<file path="src/rtl/uart_tx_cke_if.sv">
// ----------------------------------------------------------------------------
// uart_tx_cke_if
// Word handshake between a producer and the uart_tx_cke serialiser.
//   data  : payload word, sampled by the transmitter on handshake
//   valid : producer has a word waiting in data
//   ready : transmitter can take a word this cycle
// A handshake happens on a rising clock edge with valid and ready both high.
// Modports:
//   master : producer side (drives data/valid, observes ready)
//   slave  : transmitter side (observes data/valid, drives ready)
// ----------------------------------------------------------------------------
interface uart_tx_cke_if #(
  parameter int DATA_BITS = 8
);
  logic [DATA_BITS-1:0] data;
  logic                 valid;
  logic                 ready;

  modport master (output data, output valid, input ready);
  modport slave  (input data, input valid, output ready);
endinterface

</file>
<file path="src/rtl/uart_tx_cke.sv">
// ----------------------------------------------------------------------------
// uart_tx_cke
// UART transmitter paced by an external bit-rate clock enable. One word is
// accepted per frame and sent as: start(0), DATA_BITS payload bits LSB first,
// optional parity bit, STOP_BITS stop bits(1). Every line symbol lasts exactly
// one cke period; a word accepted while idle waits in SYNC for the next cke
// so the start bit is always a full period long.
// Parameters:
//   DATA_BITS : payload bits per frame (5..9)
//   STOP_BITS : stop bits per frame (1 or 2)
//   PARITY    : 0 none, 1 even, 2 odd
// Ports:
//   clk   : system clock, rising edge
//   rst_  : asynchronous active-low reset, aborts any frame with tx high
//   cke   : one-cycle bit-rate enable pulse
//   bus   : word handshake (slave side: data/valid in, ready out)
//   tx    : registered serial line, idle high
//   busy  : a frame is pending or on the line (inverse of ready)
// ----------------------------------------------------------------------------
module uart_tx_cke #(
  parameter int DATA_BITS = 8,
  parameter int STOP_BITS = 1,
  parameter int PARITY    = 0
) (
  input  logic          clk,
  input  logic          rst_,
  input  logic          cke,
  uart_tx_cke_if.slave  bus,
  output logic          tx,
  output logic          busy
);

  typedef enum logic [2:0] {
    IDLE,
    SYNC,
    START,
    DATA,
    PAR,
    STOP
  } state_e;

  // Counters are wide enough for their terminal count and never wrap.
  localparam int BCW = (DATA_BITS > 1) ? $clog2(DATA_BITS) : 1;
  localparam int SCW = (STOP_BITS > 1) ? $clog2(STOP_BITS) : 1;

  localparam logic [BCW-1:0] BIT_LAST  = BCW'(DATA_BITS - 1);
  localparam logic [SCW-1:0] STOP_LAST = SCW'(STOP_BITS - 1);
  localparam logic           PAR_ODD   = (PARITY == 2);

  state_e               state_q;
  logic                 tx_q;
  logic [DATA_BITS-1:0] shift_q;
  logic [BCW-1:0]       bit_cnt_q;
  logic [SCW-1:0]       stop_cnt_q;
  logic                 par_q;
  logic                 idle;

  assign idle      = (state_q == IDLE);
  assign bus.ready = idle;
  assign busy      = ~idle;
  assign tx        = tx_q;

  // NOTE: every register here is written with <= so all state updates see the
  // pre-edge values of each other; a blocking = would make the result depend
  // on statement order and break the shift/count sequencing.
  // NOTE: the async reset clears all state, including the shift register and
  // counters, so a frame cut short by reset can never resume after release.
  always_ff @(posedge clk or negedge rst_) begin
    if (!rst_) begin
      state_q    <= IDLE;
      tx_q       <= 1'b1;
      shift_q    <= '0;
      bit_cnt_q  <= '0;
      stop_cnt_q <= '0;
      par_q      <= 1'b0;
    end else begin
      case (state_q)
        // Handshake: ready is high only here, so valid alone completes it.
        // A cke in this same cycle is deliberately ignored.
        IDLE: begin
          if (bus.valid) begin
            shift_q <= bus.data;
            state_q <= SYNC;
          end
        end

        SYNC: begin
          if (cke) begin
            tx_q    <= 1'b0;
            state_q <= START;
          end
        end

        // The shift register still holds the whole latched word here, so the
        // parity is taken from it rather than from the live input.
        START: begin
          if (cke) begin
            tx_q      <= shift_q[0];
            par_q     <= (^shift_q) ^ PAR_ODD;
            bit_cnt_q <= '0;
            state_q   <= DATA;
          end
        end

        DATA: begin
          if (cke) begin
            if (bit_cnt_q < BIT_LAST) begin
              shift_q   <= shift_q >> 1;
              tx_q      <= shift_q[1];
              bit_cnt_q <= bit_cnt_q + 1'b1;
            end else if (PARITY != 0) begin
              tx_q    <= par_q;
              state_q <= PAR;
            end else begin
              tx_q       <= 1'b1;
              stop_cnt_q <= '0;
              state_q    <= STOP;
            end
          end
        end

        PAR: begin
          if (cke) begin
            tx_q       <= 1'b1;
            stop_cnt_q <= '0;
            state_q    <= STOP;
          end
        end

        STOP: begin
          if (cke) begin
            if (stop_cnt_q == STOP_LAST) begin
              state_q <= IDLE;
            end else begin
              stop_cnt_q <= stop_cnt_q + 1'b1;
            end
          end
        end

        default: begin
          tx_q    <= 1'b1;
          state_q <= IDLE;
        end
      endcase
    end
  end

endmodule

</file>
<file path="src/flat_wrapper.sv">
// flat-port wrapper written by rule: the top's interface ports become plain ports
module uart_tx_cke_flat 
#(
  parameter int DATA_BITS = 8,
  parameter int STOP_BITS = 1,
  parameter int PARITY    = 0
)
  (clk, rst_, cke, tx, busy, bus_data, bus_valid, bus_ready);
  uart_tx_cke_if #(.DATA_BITS(DATA_BITS)) bus_i ();
  input  logic clk;
  input  logic rst_;
  input  logic cke;
  output logic tx;
  output logic busy;
  input wire logic [$bits(bus_i.data)-1:0] bus_data;
  input wire logic [$bits(bus_i.valid)-1:0] bus_valid;
  output wire logic [$bits(bus_i.ready)-1:0] bus_ready;
  assign bus_i.data = bus_data;
  assign bus_i.valid = bus_valid;
  assign bus_ready = bus_i.ready;
  uart_tx_cke #(.DATA_BITS(DATA_BITS), .STOP_BITS(STOP_BITS), .PARITY(PARITY)) u_core (.clk(clk), .rst_(rst_), .cke(cke), .bus(bus_i), .tx(tx), .busy(busy));
endmodule
</file>
<file path="config.mk">
export PLATFORM = ihp-sg13g2
export DESIGN_NAME = uart_tx_cke_flat
export DESIGN_NICKNAME = d
export VERILOG_FILES = /design/src/rtl/uart_tx_cke_if.sv /design/src/rtl/uart_tx_cke.sv /design/src/flat_wrapper.sv
export SDC_FILE = /design/constraint.sdc
export NUM_CORES = 1
export LEC_CHECK = 0
export ABC_AREA = 1
export ABC_CLOCK_PERIOD_IN_PS = 1200
export BUFFER_PORTS_ARGS = -buffer_cell sg13g2_buf_2
export CAP_MARGIN = 20
export CELL_PAD_IN_SITES_DETAIL_PLACEMENT = 1
export CELL_PAD_IN_SITES_GLOBAL_PLACEMENT = 1
export CORE_UTILIZATION = 30
export CTS_BUF_LIST = sg13g2_buf_2 sg13g2_buf_4 sg13g2_buf_8
export DETAILED_ROUTE_END_ITERATION = 12
export PLACE_DENSITY_LB_ADDON = 0.1
export SYNTH_ARGS = -nofsm -noshare
export SYNTH_HDL_FRONTEND = slang
export SYNTH_SLANG_ARGS = --single-unit
</file>
<file path="constraint.sdc">
create_clock -name clk -period 1.2 [get_ports clk]
set_input_delay 0.24 -clock clk [delete_from_list [all_inputs] [get_ports clk]]
set_output_delay 0.24 -clock clk [all_outputs]
set_load 0.05 [all_outputs]
</file>
### Word level (Yosys, flattened, before mapping)

Index checks and enable logic that the tools add are counted.

* $add $sub $neg: 2
* order comparisons: 1
* equality and inequality tests: 14
* mux-type cells: 28
* bitwise gates (word level): 2
* reduce and logical (&&, ||, !) cells: 10

Operators with widths (count)
* $mux W3: 11
* $mux W8: 3
* $pmux W3 S6: 1
* $ne A2 B2 Y1 const B: 8
* $pmux W8 S2: 1
* $reduce_and A5 Y1: 2
* $mux W1: 9
* $reduce_and A4 Y1: 2
* $reduce_and A8 Y1: 1
* $eq A3 B2 Y1 const B: 2
* $eq A3 B3 Y1 const B: 2
* $pmux W3 S2: 1
* $pmux W1 S5: 1
* $reduce_bool A2 Y1: 2
* $add A3 B1 Y3 const B: 1
* $eq A3 B1 Y1 const B: 1
* $logic_not A3 Y1: 1
* $lt A3 B3 Y1 const B: 1
* $pmux W1 S3: 1
* $reduce_bool A3 Y1: 1
* $ne A2 B1 Y1 const B: 1
* $not A1 Y1: 2
* $reduce_or A2 Y1: 1
* $add A1 B1 Y1 const B: 1

* register bits: 16
* input bits: 12
* output and inout bits: 3
* logic and storage cells: 62

### Logic depth before layout (Yosys ltp)

Gate-level depths: netlist of the first run.

* depth in word-level cells: 4
* gate-level depth with buffers: 8
* gate-level depth less buffers: 8

### Worst setup path before layout of the first run

No wires, ideal clock.

* path type: reg-to-output
* start point: register u_core.state_q[0]
* end point: output port bus_ready
* arrival: 775 ps
* required time: 960 ps
* setup slack: 185 ps
* stages on the path, launching flop included: 4
* path buffers: 0
* cells stage by stage: dfrbpq_1 nor2_2 nand2_2 inv_1

* word-level cells in the longest chain between the ends: 1

RTL lines
* from (decl): RTL line uart_tx_cke.sv:50 `state_e state_q;`
* from (signal assigned): RTL line uart_tx_cke.sv:70 `state_q <= IDLE;`
* from (signal assigned): RTL line uart_tx_cke.sv:83 `state_q <= SYNC;`
* from (signal assigned): RTL line uart_tx_cke.sv:90 `state_q <= START;`
* $logic_not A3 Y1: RTL line uart_tx_cke.sv:58 `assign idle = (state_q == IDLE);`
* to (decl): RTL line flat_wrapper.sv:17 `output wire logic [$bits(bus_i.ready)-1:0] bus_ready;`

No other way between the ends.

### Worst setup path in the final report of the first run

Ends and elaborated chain as after synthesis.

==> results of run 1 <==
==> flip-flops by register name (all words and copies together) (netlist names) <==
signal	count
u_core.shift_q	8
u_core.bit_cnt_q	3
u_core.tx	1
u_core.state_q	3
==> worst register-to-register path, delay by kind of cell (launching register included) <==
family,cells,stage delay [ns]
and+or+nand+nor,4,0.37
DFF,1,0.26
buffers and inverters,2,0.26
AOI/OAI and AO/OA,1,0.06
==> report_power, final <==
group | internal (mW) | switching (mW)
Clock | 0.155 | 0.134
Sequential | 1.02 | 0.112
Combinational | 0.341 | 0.603
==> per-stage QoR <==
step	hold slack, ns	instances	power (mW)	util	area (µm²)
after floorplan	0.266	122	1.83	-	1670
after global placement	0.283	142	2.04	0.336	1790
after detailed placement	0.282	142	2.05	0.336	1790
after CTS	0.288	148	2.34	0.350	1870
after global routing	0.292	152	2.54	0.356	1900
final	0.291	152	2.36	0.356	1900
==> layout make-up <==
type / count / area, µm²
Sequential cell: 15 / 735
Fill cell: 417 / 3440
Multi-Input combinational cell: 88 / 766
Clock inverter: 1 / 5.44
Clock buffer: 5 / 72.6
Inverter: 17 / 103
Timing Repair Buffer: 26 / 220
==> cell usage after synthesis (all sizes together) <==
cell type  number  area [µm²]
a22oi           1        10.8
nand2          41         316
dfrbpq         15         735
a21o            1        12.7
nor2b           3        34.5
nor3            1        9.07
nor2            5        43.5
buf             2        68.9
nand3          16         145
nand2b          1        9.07
o21ai          10        90.7
a21oi           6        65.3
and2            2        18.1
nand4           1        10.9
inv            17         103
==> kinds of logic (layout without fill, tap and decap cells) <==
kind of cell           Yosys count  in the layout  synth area share
AOI/OAI and AO/OA               18             18             0.107
buffers and inverters           19             49             0.103
DFF                             15             15             0.439
and+or+nand+nor                 70             70             0.350
==> worst min-delay path by stage <==
stage / slack, ns / start / cells past startpoint / end
after CTS: 0.29 / bus_data[7] / 4 / u_core.shift_q[7]
after floorplan: 0.27 / u_core.shift_q[7] / 2 / u_core.shift_q[7]
after detailed placement: 0.28 / u_core.shift_q[7] / 2 / u_core.shift_q[7]
final: 0.29 / u_core.shift_q[7] / 2 / u_core.shift_q[7]
after global placement: 0.28 / u_core.shift_q[4] / 2 / u_core.shift_q[4]
after global routing: 0.29 / bus_data[7] / 4 / u_core.shift_q[7]
==> cell usage in the layout (no fill, tap or decap) <==
master    Yosys  routed
nor3_1        1       1
buf_1         0       9
a21o_1        1       1
buf_4         0       5
a21oi_2       2       2
nand3_1      16      16
nor2_1        3       3
and2_1        2       2
nand4_1       1       1
dfrbpq_1     15      15
a21oi_1       4       4
inv_1        15      16
nor2_2        2       2
nor2b_1       1       1
nor2b_2       2       2
inv_4         2       2
nand2_1      36      36
nand2b_1      1       1
o21ai_1      10      10
nand2_2       5       5
a22oi_1       1       1
buf_2         0      17
==> routing by layer <==
metal / up-vias / routed length [µm] / track usage
Metal2: 389 / 1630 / 0.101
Metal5: - / 0 / 0
Metal4: 0 / 57 / 0
Metal1: 463 / - / -
Metal3: 11 / 1580 / 0.0725
==> timing repair <==
action / 4_1_cts / 5_1_grt
setup buffers: 0 / 4
endpoints found under the setup margin: 0 / 1
hold endpoints to repair: 0 / 0
==> impl_metrics.toml, run 1 <==
[clock_network]
clock_sinks = 15
cts_buffers = 5
clock_path_buffers = 2
insertion_delay_ns = 0.19
postCtsHoldBufs = 0
root_buffer = "buf_4"
cts_htree_levels = 2
cts_tree = "done"
cts.clk_slew.worst_paths_ns = 0.04
cts-resized-gates = 0

[grt]
grt_first_pass_wirelength_um = 5460
grt_pass1_vias = 927
overflow = 0
grt_antenna_before_repair = 0
track_usage = 0.0425
grt_start_max_net_pins = 9

[setup_path]
slowest_stage = "dfrbpq_1"
crit_family = "simple AND/OR/NAND/NOR gates"
path_cells = "nor2_2 -> nand2_2 -> inv_1 -> buf_2"
reg2reg_slack_ns = 0.13
reg2reg_depth = 7
max_stage_delay_ns = 0.24
path_depth = 4
critPathArrivalTime_ns = 0.86
crit_path_end = "bus_ready"
crit-reg2reg-launch = "u_core.state_q[0]"
setup.worst_path.start = "u_core.state_q[0]"
crit_buf_inv = 2
worstSetupEndpointType = "output pin"
worst-path-max-fanout = 6
r2r_end = "u_core.shift_q[4]"
crit_type = "reg -> out"
cp.required_ns = 0.96
startpoint_type = "register"

[floorplan]
initial_core_util = 0.313
row_count = 19
die_w_um = 110
die-area_mm2 = 0.0120
core_mm2 = 0.00534
top_level_ports = 15
taps = 0
die_y_um = 110

[routing]
final_antenna_net_count = 0
drtPass1Iterations = 4
avgViaCountPerCell = 5.68
wirelength_um = 3270
num_vias = 863
wl_per_cell_um = 21.5
drtIter0Drc = 25
drc_errors = 0

[synthesis]
synth_warnings = 1
yosysSeqAreaShare = 0.439
yosys_register_bits = 15
syn_nets = 134
syn_area_mm2 = 0.00167
syn_inst = 122
synth.distinct_cells = 21
syn_avg_cell_area_um2 = 13.7

[timing]
setup_ws_ns = 0.0983
max_freq_mhz = 908
rsz0062_at_grt = "false"
finalSetupViolations = 0
hold_viol_final = 0
fin_tns_setup_ns = 0
clock_skew_ns = 0.00394
maxSlewViolCount = 0
max_slew_margin = 0.917
period_share = 0.918
tightest_slew_ns = 0.209
final.min_clock_period_ns = 1.10
drv_fanout = 0

[finish]
insertedDiodeCount = 0
area_delta_synth_final_pct = 13.7
nets = 165
layout-drive-gt1-share = 0.230

[place]
post-place-ws_ns = 0.138
dpl.hpwl_um = 2460
place.gp.congestion = 0.468
portBuffers = 14

[run]
max_cap_viol_count = 0

[worst_hold_path]
worstHoldPathType = "reg -> reg"

[power_and_ir_drop]
powerDensity_mw_per_mm2 = 1240
ir_drop_mv = 14.1
leakage_nw = 205

[outcome]
status = "finished clean"
Note: power is estimated with default switching activity, not from simulation.
==> run 2, diff against run 1 <==
--- a/config.mk
+++ b/config.mk
@@ -11,9 +11,10 @@
 export CAP_MARGIN = 20
 export CELL_PAD_IN_SITES_DETAIL_PLACEMENT = 1
 export CELL_PAD_IN_SITES_GLOBAL_PLACEMENT = 1
-export CORE_UTILIZATION = 30
+export CORE_AREA = 18 18 81 84
 export CTS_BUF_LIST = sg13g2_buf_2 sg13g2_buf_4 sg13g2_buf_8
 export DETAILED_ROUTE_END_ITERATION = 12
+export DIE_AREA = 0 0 99 102
 export PLACE_DENSITY_LB_ADDON = 0.1
 export SYNTH_ARGS = -nofsm -noshare
 export SYNTH_HDL_FRONTEND = slang
==> run 2 against run 1 <==
Wire length is 1.2% lower. Cell area decreased by 1.1%. Clock skew up 0.0038 ns. Die area down 16%. Largest power group unchanged. Clock power decreased by 30%. Utilization up 11 points. Total power down 3.3%. Hold slack improved by 0.0040 ns. Critical endpoint unchanged. Register-to-register slack worse by 0.02 ns. First-iteration DRC count decreased by 8.0%.
==> impl_metrics.toml, run 2 (synthesized netlist as in run 1, its figures left out) <==
[outcome]
status = "finished clean"

[grt]
grt_pass1_vias = 930
overflow = 0
track_usage = 0.0481
grt_antenna_before_repair = 0
grt_first_pass_wirelength_um = 5340
grt_start_max_net_pins = 9

[finish]
largestRegisters = "u_core.shift_q: 8 flops, u_core.bit_cnt_q: 3 flops, u_core.state_q: 3 flops"
largest_register_ffs = 8
fin_area_mm2 = 0.00188
area_delta_synth_final_pct = 12.4
mostFrequentLayoutCell = "nand2_1"
regMostFlops = "u_core.shift_q"
nets = 165
most-common-layout-cells = "nand2_1 (36), buf_2 (21), inv_1 (16), nand3_1 (16), dfrbpq_1 (15)"
insertedDiodeCount = 0
layout-drive-gt1-share = 0.230

[power_and_ir_drop]
powerDensity_mw_per_mm2 = 1210
leakage_nw = 122
ir_drop_mv = 11.1

[timing]
drv_fanout = 0
final.min_clock_period_ns = 1.12
setup_ws_ns = 0.0764
period_share = 0.936
clock_skew_ns = 0.00769
max_slew_margin = 0.920
tightest_slew_ns = 0.200
maxSlewViolCount = 0
max_freq_mhz = 890
finalSetupViolations = 0
hold_viol_final = 0

[routing]
wl_per_cell_um = 21.2
wirelength_um = 3230
top_layer_used = "Metal4"
metal4WireLength_um = 78
drtIter0Drc = 23
drc_errors = 0
wl_metal2_um = 1690
drtPass1Iterations = 4
avgViaCountPerCell = 5.73
num_vias = 871
wl_metal3_um = 1460
final_antenna_net_count = 0

[setup_path]
crit-reg2reg-launch = "u_core.state_q[0]"
slowest_stage = "dfrbpq_1"
worst-path-max-fanout = 6
path_cells = "nor2_2 -> nand2_2 -> inv_1 -> buf_2"
critPathArrivalTime_ns = 0.88
r2r_end = "u_core.shift_q[3]"
max_stage_delay_ns = 0.25
reg2reg_slack_ns = 0.11
crit_path_end = "bus_ready"
reg2reg_depth = 7
cp.required_ns = 0.96
crit_type = "reg -> out"
worstSetupEndpointType = "output pin"
startpoint_type = "register"
setup.worst_path.start = "u_core.state_q[0]"

[floorplan]
top_level_ports = 15
row_count = 17
die_y_um = 102
initial_core_util = 0.417
core_mm2 = 0.00401
die-area_mm2 = 0.0101
taps = 0
die_w_um = 99

[clock_network]
cts_htree_levels = 2
cts_tree = "done"
clock_sinks = 15
insertion_delay_ns = 0.18
root_buffer = "buf_2"
cts_buffers = 5
postCtsHoldBufs = 0
cts.clk_slew.worst_paths_ns = 0.05
clock_path_buffers = 2

[worst_hold_path]
min_path_cells = 2
worstHoldPathType = "reg -> reg"

[place]
placed_area_mm2 = 0.00178
portBuffers = 14
post-place-ws_ns = 0.131
dpl.hpwl_um = 2410
place.gp.congestion = 0.456

[run]
max_cap_viol_count = 0
run 2: changes by cell type in the layout (fill, tap and decap cells not counted):
cell	delta
buf_2	+4
buf_4	-4
run 2: layout make-up:
type | count | area, µm²
clock buffers | 5 | 45.4
clock inverters | 1 | 5.44
fillers | 320 | 2130
inverters | 17 | 103
multi-input cells | 88 | 766
flip-flops and latches | 15 | 735
repair buffers | 26 | 225
run 2: metal layers:
metal / vias up / track usage
Metal1: 460 / -
Metal2: 399 / 0.116
Metal3: 12 / 0.0792
Metal4: 0 / 0.000940
Metal5: - / 0
run 2: worst min path at each step:
stage | startpoint | endpoint | slack, ns
6_report | u_core.tx | u_core.tx | 0.29
4_1_cts | u_core.tx | u_core.tx | 0.30
3_3_place_gp | u_core.tx | u_core.tx | 0.28
3_5_place_dp | u_core.tx | u_core.tx | 0.28
2_1_floorplan | u_core.shift_q[7] | u_core.shift_q[7] | 0.27
5_1_grt | rst_ | u_core.state_q[0] | 0.29
run 2: critical path: cells and delay by family, from the launching register on:
family	cells	cell delay, ns
flops	1	0.25
buf+inv	2	0.19
simple gates	2	0.26
run 2: power breakdown:
| part | internal (mW) | switching (mW) |
|---|---|---|
| logic | 0.354 | 0.596 |
| registers | 1.01 | 0.117 |
| clock network | 0.0849 | 0.117 |
run 2: stage by stage:
stage | hold slack [ns] | setup TNS, ns | utilization | instances | total power, mW
floorplan | 0.266 | 0 | - | 122 | 1.83
detailed placement | 0.281 | 0 | 0.443 | 140 | 2.03
global placement | 0.278 | 0 | 0.443 | 140 | 2.01
CTS | 0.297 | 0 | 0.456 | 146 | 2.24
global route | 0.295 | -0.0845 | 0.469 | 152 | 2.47
finish | 0.295 | 0 | 0.469 | 152 | 2.28
run 2: repair_timing:
| item | in CTS | in global routing |
|---|---|---|
| gates resized for setup | 0 | 0 |
| setup endpoints to repair | 0 | 10 |
| setup buffers | 0 | 6 |
==> run 3, diff against run 2 <==
--- a/config.mk
+++ b/config.mk
@@ -12,7 +12,7 @@
 export CELL_PAD_IN_SITES_DETAIL_PLACEMENT = 1
 export CELL_PAD_IN_SITES_GLOBAL_PLACEMENT = 1
 export CORE_AREA = 18 18 81 84
-export CTS_BUF_LIST = sg13g2_buf_2 sg13g2_buf_4 sg13g2_buf_8
+export CTS_BUF_LIST = sg13g2_buf_8
 export DETAILED_ROUTE_END_ITERATION = 12
 export DIE_AREA = 0 0 99 102
 export PLACE_DENSITY_LB_ADDON = 0.1
==> run 3 against run 2 <==
Non-clock buffer count down 1. Clock power increased by 120%. Sequential share of layout area down 1.3 points. Combinational power about the same. Cell area is 3.5% higher. Utilization grew 1.6 points. Setup slack better by 0.055 ns. Cell count fell by 0.66%. Fmax rose by 5.2%. Critical path type is now reg -> reg. Largest cell class unchanged. Highest routed layer unchanged.
==> impl_metrics.toml, run 3 (synthesized netlist as in run 1, its figures left out) <==
[outcome]
status = "finished clean"

[power_and_ir_drop]
leakage_nw = 121
powerDensity_mw_per_mm2 = 1300
ir_drop_mv = 9.39

[timing]
fin_tns_setup_ns = 0
clock_skew_ns = 0.00205
max_slew_margin = 0.919
whs_ns = 0.294
final.min_clock_period_ns = 1.07
finalSetupViolations = 0
tightest_slew_ns = 0.204
drv_fanout = 0
maxSlewViolCount = 0
hold_viol_final = 0
period_share = 0.890
setup_ws_ns = 0.132
max_freq_mhz = 936

[setup_path]
critPathArrivalTime_ns = 1.09
slowest_stage = "dfrbpq_1"
cp.required_ns = 1.22
worst-path-max-fanout = 6
cpMostUsedCell = "buf_1"
reg2reg_slack_ns = 0.13
worstSetupEndpointType = "register"
r2r_end = "u_core.shift_q[7]"
reg2reg_depth = 7
path_cells = "nor2_2 -> buf_1 -> a21oi_2 -> nor2b_2 -> buf_1 -> nand3_1 -> nand2_1"
crit_type = "reg -> reg"
crit-reg2reg-launch = "u_core.state_q[0]"
max_stage_delay_ns = 0.23
startpoint_type = "register"

[clock_network]
cts_tree = "done"
cts-resized-gates = 0
clock_path_buffers = 2
cts.clk_slew.worst_paths_ns = 0.02
insertion_delay_ns = 0.14
cts_buffers = 5
postCtsHoldBufs = 0
root_buffer = "buf_8"
cts_htree_levels = 2
clock_sinks = 15

[finish]
largest_register_ffs = 8
fin_util = 0.485
fillCellCount = 313
regMostFlops = "u_core.shift_q"
regArea_um2 = 735
multi_input_area_um2 = 766
largestRegisters = "u_core.shift_q: 8 flops, u_core.bit_cnt_q: 3 flops, u_core.state_q: 3 flops"
area_delta_synth_final_pct = 16.3
mostFrequentLayoutCell = "nand2_1"
insertedDiodeCount = 0
layout-drive-gt1-share = 0.232
nets = 164
most-common-layout-cells = "nand2_1 (36), inv_1 (16), nand3_1 (16), buf_2 (16), dfrbpq_1 (15)"

[routing]
drc_errors = 0
wl_per_cell_um = 21.4
num_vias = 889
drtIter0Drc = 27
final_antenna_net_count = 0
avgViaCountPerCell = 5.89
drtPass1Iterations = 4
wirelength_um = 3230

[worst_hold_path]
hold_end = "u_core.shift_q[5]"
min_path_cells = 2
min_from = "u_core.shift_q[5]"
worstHoldPathType = "reg -> reg"

[floorplan]
initial_core_util = 0.417
top_level_ports = 15
row_count = 17
die_w_um = 99
die-area_mm2 = 0.0101
core_mm2 = 0.00401
taps = 0
die_y_um = 102

[grt]
track_usage = 0.0499
grt_first_pass_wirelength_um = 5390
grt_pass1_vias = 928
overflow = 0
grt_antenna_before_repair = 0
grt_start_max_net_pins = 9

[place]
dpl.hpwl_um = 2410
place.gp.congestion = 0.456
post-place-ws_ns = 0.131
portBuffers = 14

[run]
max_cap_viol_count = 0
-- run 3: cell count changes in the layout (fill, tap and decap cells not counted), sizes merged --
cell  before  now
buf       31   30
-- run 3: final cells by class --
class | instances | share of cell area
Clock buffer | 5 | 0.0606
Clock inverter | 1 | 0.00280
Inverter | 17 | 0.0532
Multi-Input combinational cell | 88 | 0.394
Sequential cell | 15 | 0.378
Timing Repair Buffer | 25 | 0.112
-- run 3: worst max-delay path by stage --
| stage | slack, ns | endpoint | cells past startpoint | from |
|---|---|---|---|---|
| CTS | 0.11 | bus_ready | 4 | u_core.state_q[0] |
| finish | 0.13 | u_core.shift_q[7] | 7 | u_core.state_q[0] |
| global placement | 0.19 | u_core.shift_q[2] | 6 | u_core.state_q[0] |
| detailed placement | 0.13 | u_core.shift_q[3] | 7 | u_core.state_q[0] |
| global route | -0.01 | u_core.shift_q[3] | 7 | u_core.state_q[0] |
| floorplan | 0.19 | bus_ready | 3 | u_core.state_q[0] |
-- run 3: what timing repair did --
item / in CTS / in global routing
setup buffers: 0 / 5
hold endpoints to repair: 0 / 0
endpoints found under the setup margin: 0 / 8
-- run 3: critical path, delay by kind of cell, from the launching register on --
| kind | cells | cell delay [ns] |
|---|---|---|
| compound gates | 1 | 0.03 |
| simple gates | 4 | 0.43 |
| flops | 1 | 0.23 |
| buf+inv | 2 | 0.26 |
-- run 3: metrics by stage --
step	area (µm²)	total power, mW	instances
final	1950	2.54	151
after global routing	1950	2.73	151
after CTS	1900	2.50	146
after detailed placement	1780	2.03	140
after global placement	1780	2.01	140
after floorplan	1670	1.83	122
-- run 3: power by group --
| group | switching [mW] | internal [mW] |
|---|---|---|
| logic | 0.597 | 0.351 |
| registers | 0.117 | 1.02 |
| clock network | 0.143 | 0.308 |
| total | 0.858 | 1.68 |
-- run 3: routing by layer --
layer,wire [µm],up-vias,GRT usage,part of all wire
Metal5,0,-,0,0
Metal4,31,0,0.000940,0.0096
Metal3,1480,8,0.0803,0.46
Metal2,1710,420,0.122,0.53
Metal1,-,461,-,-
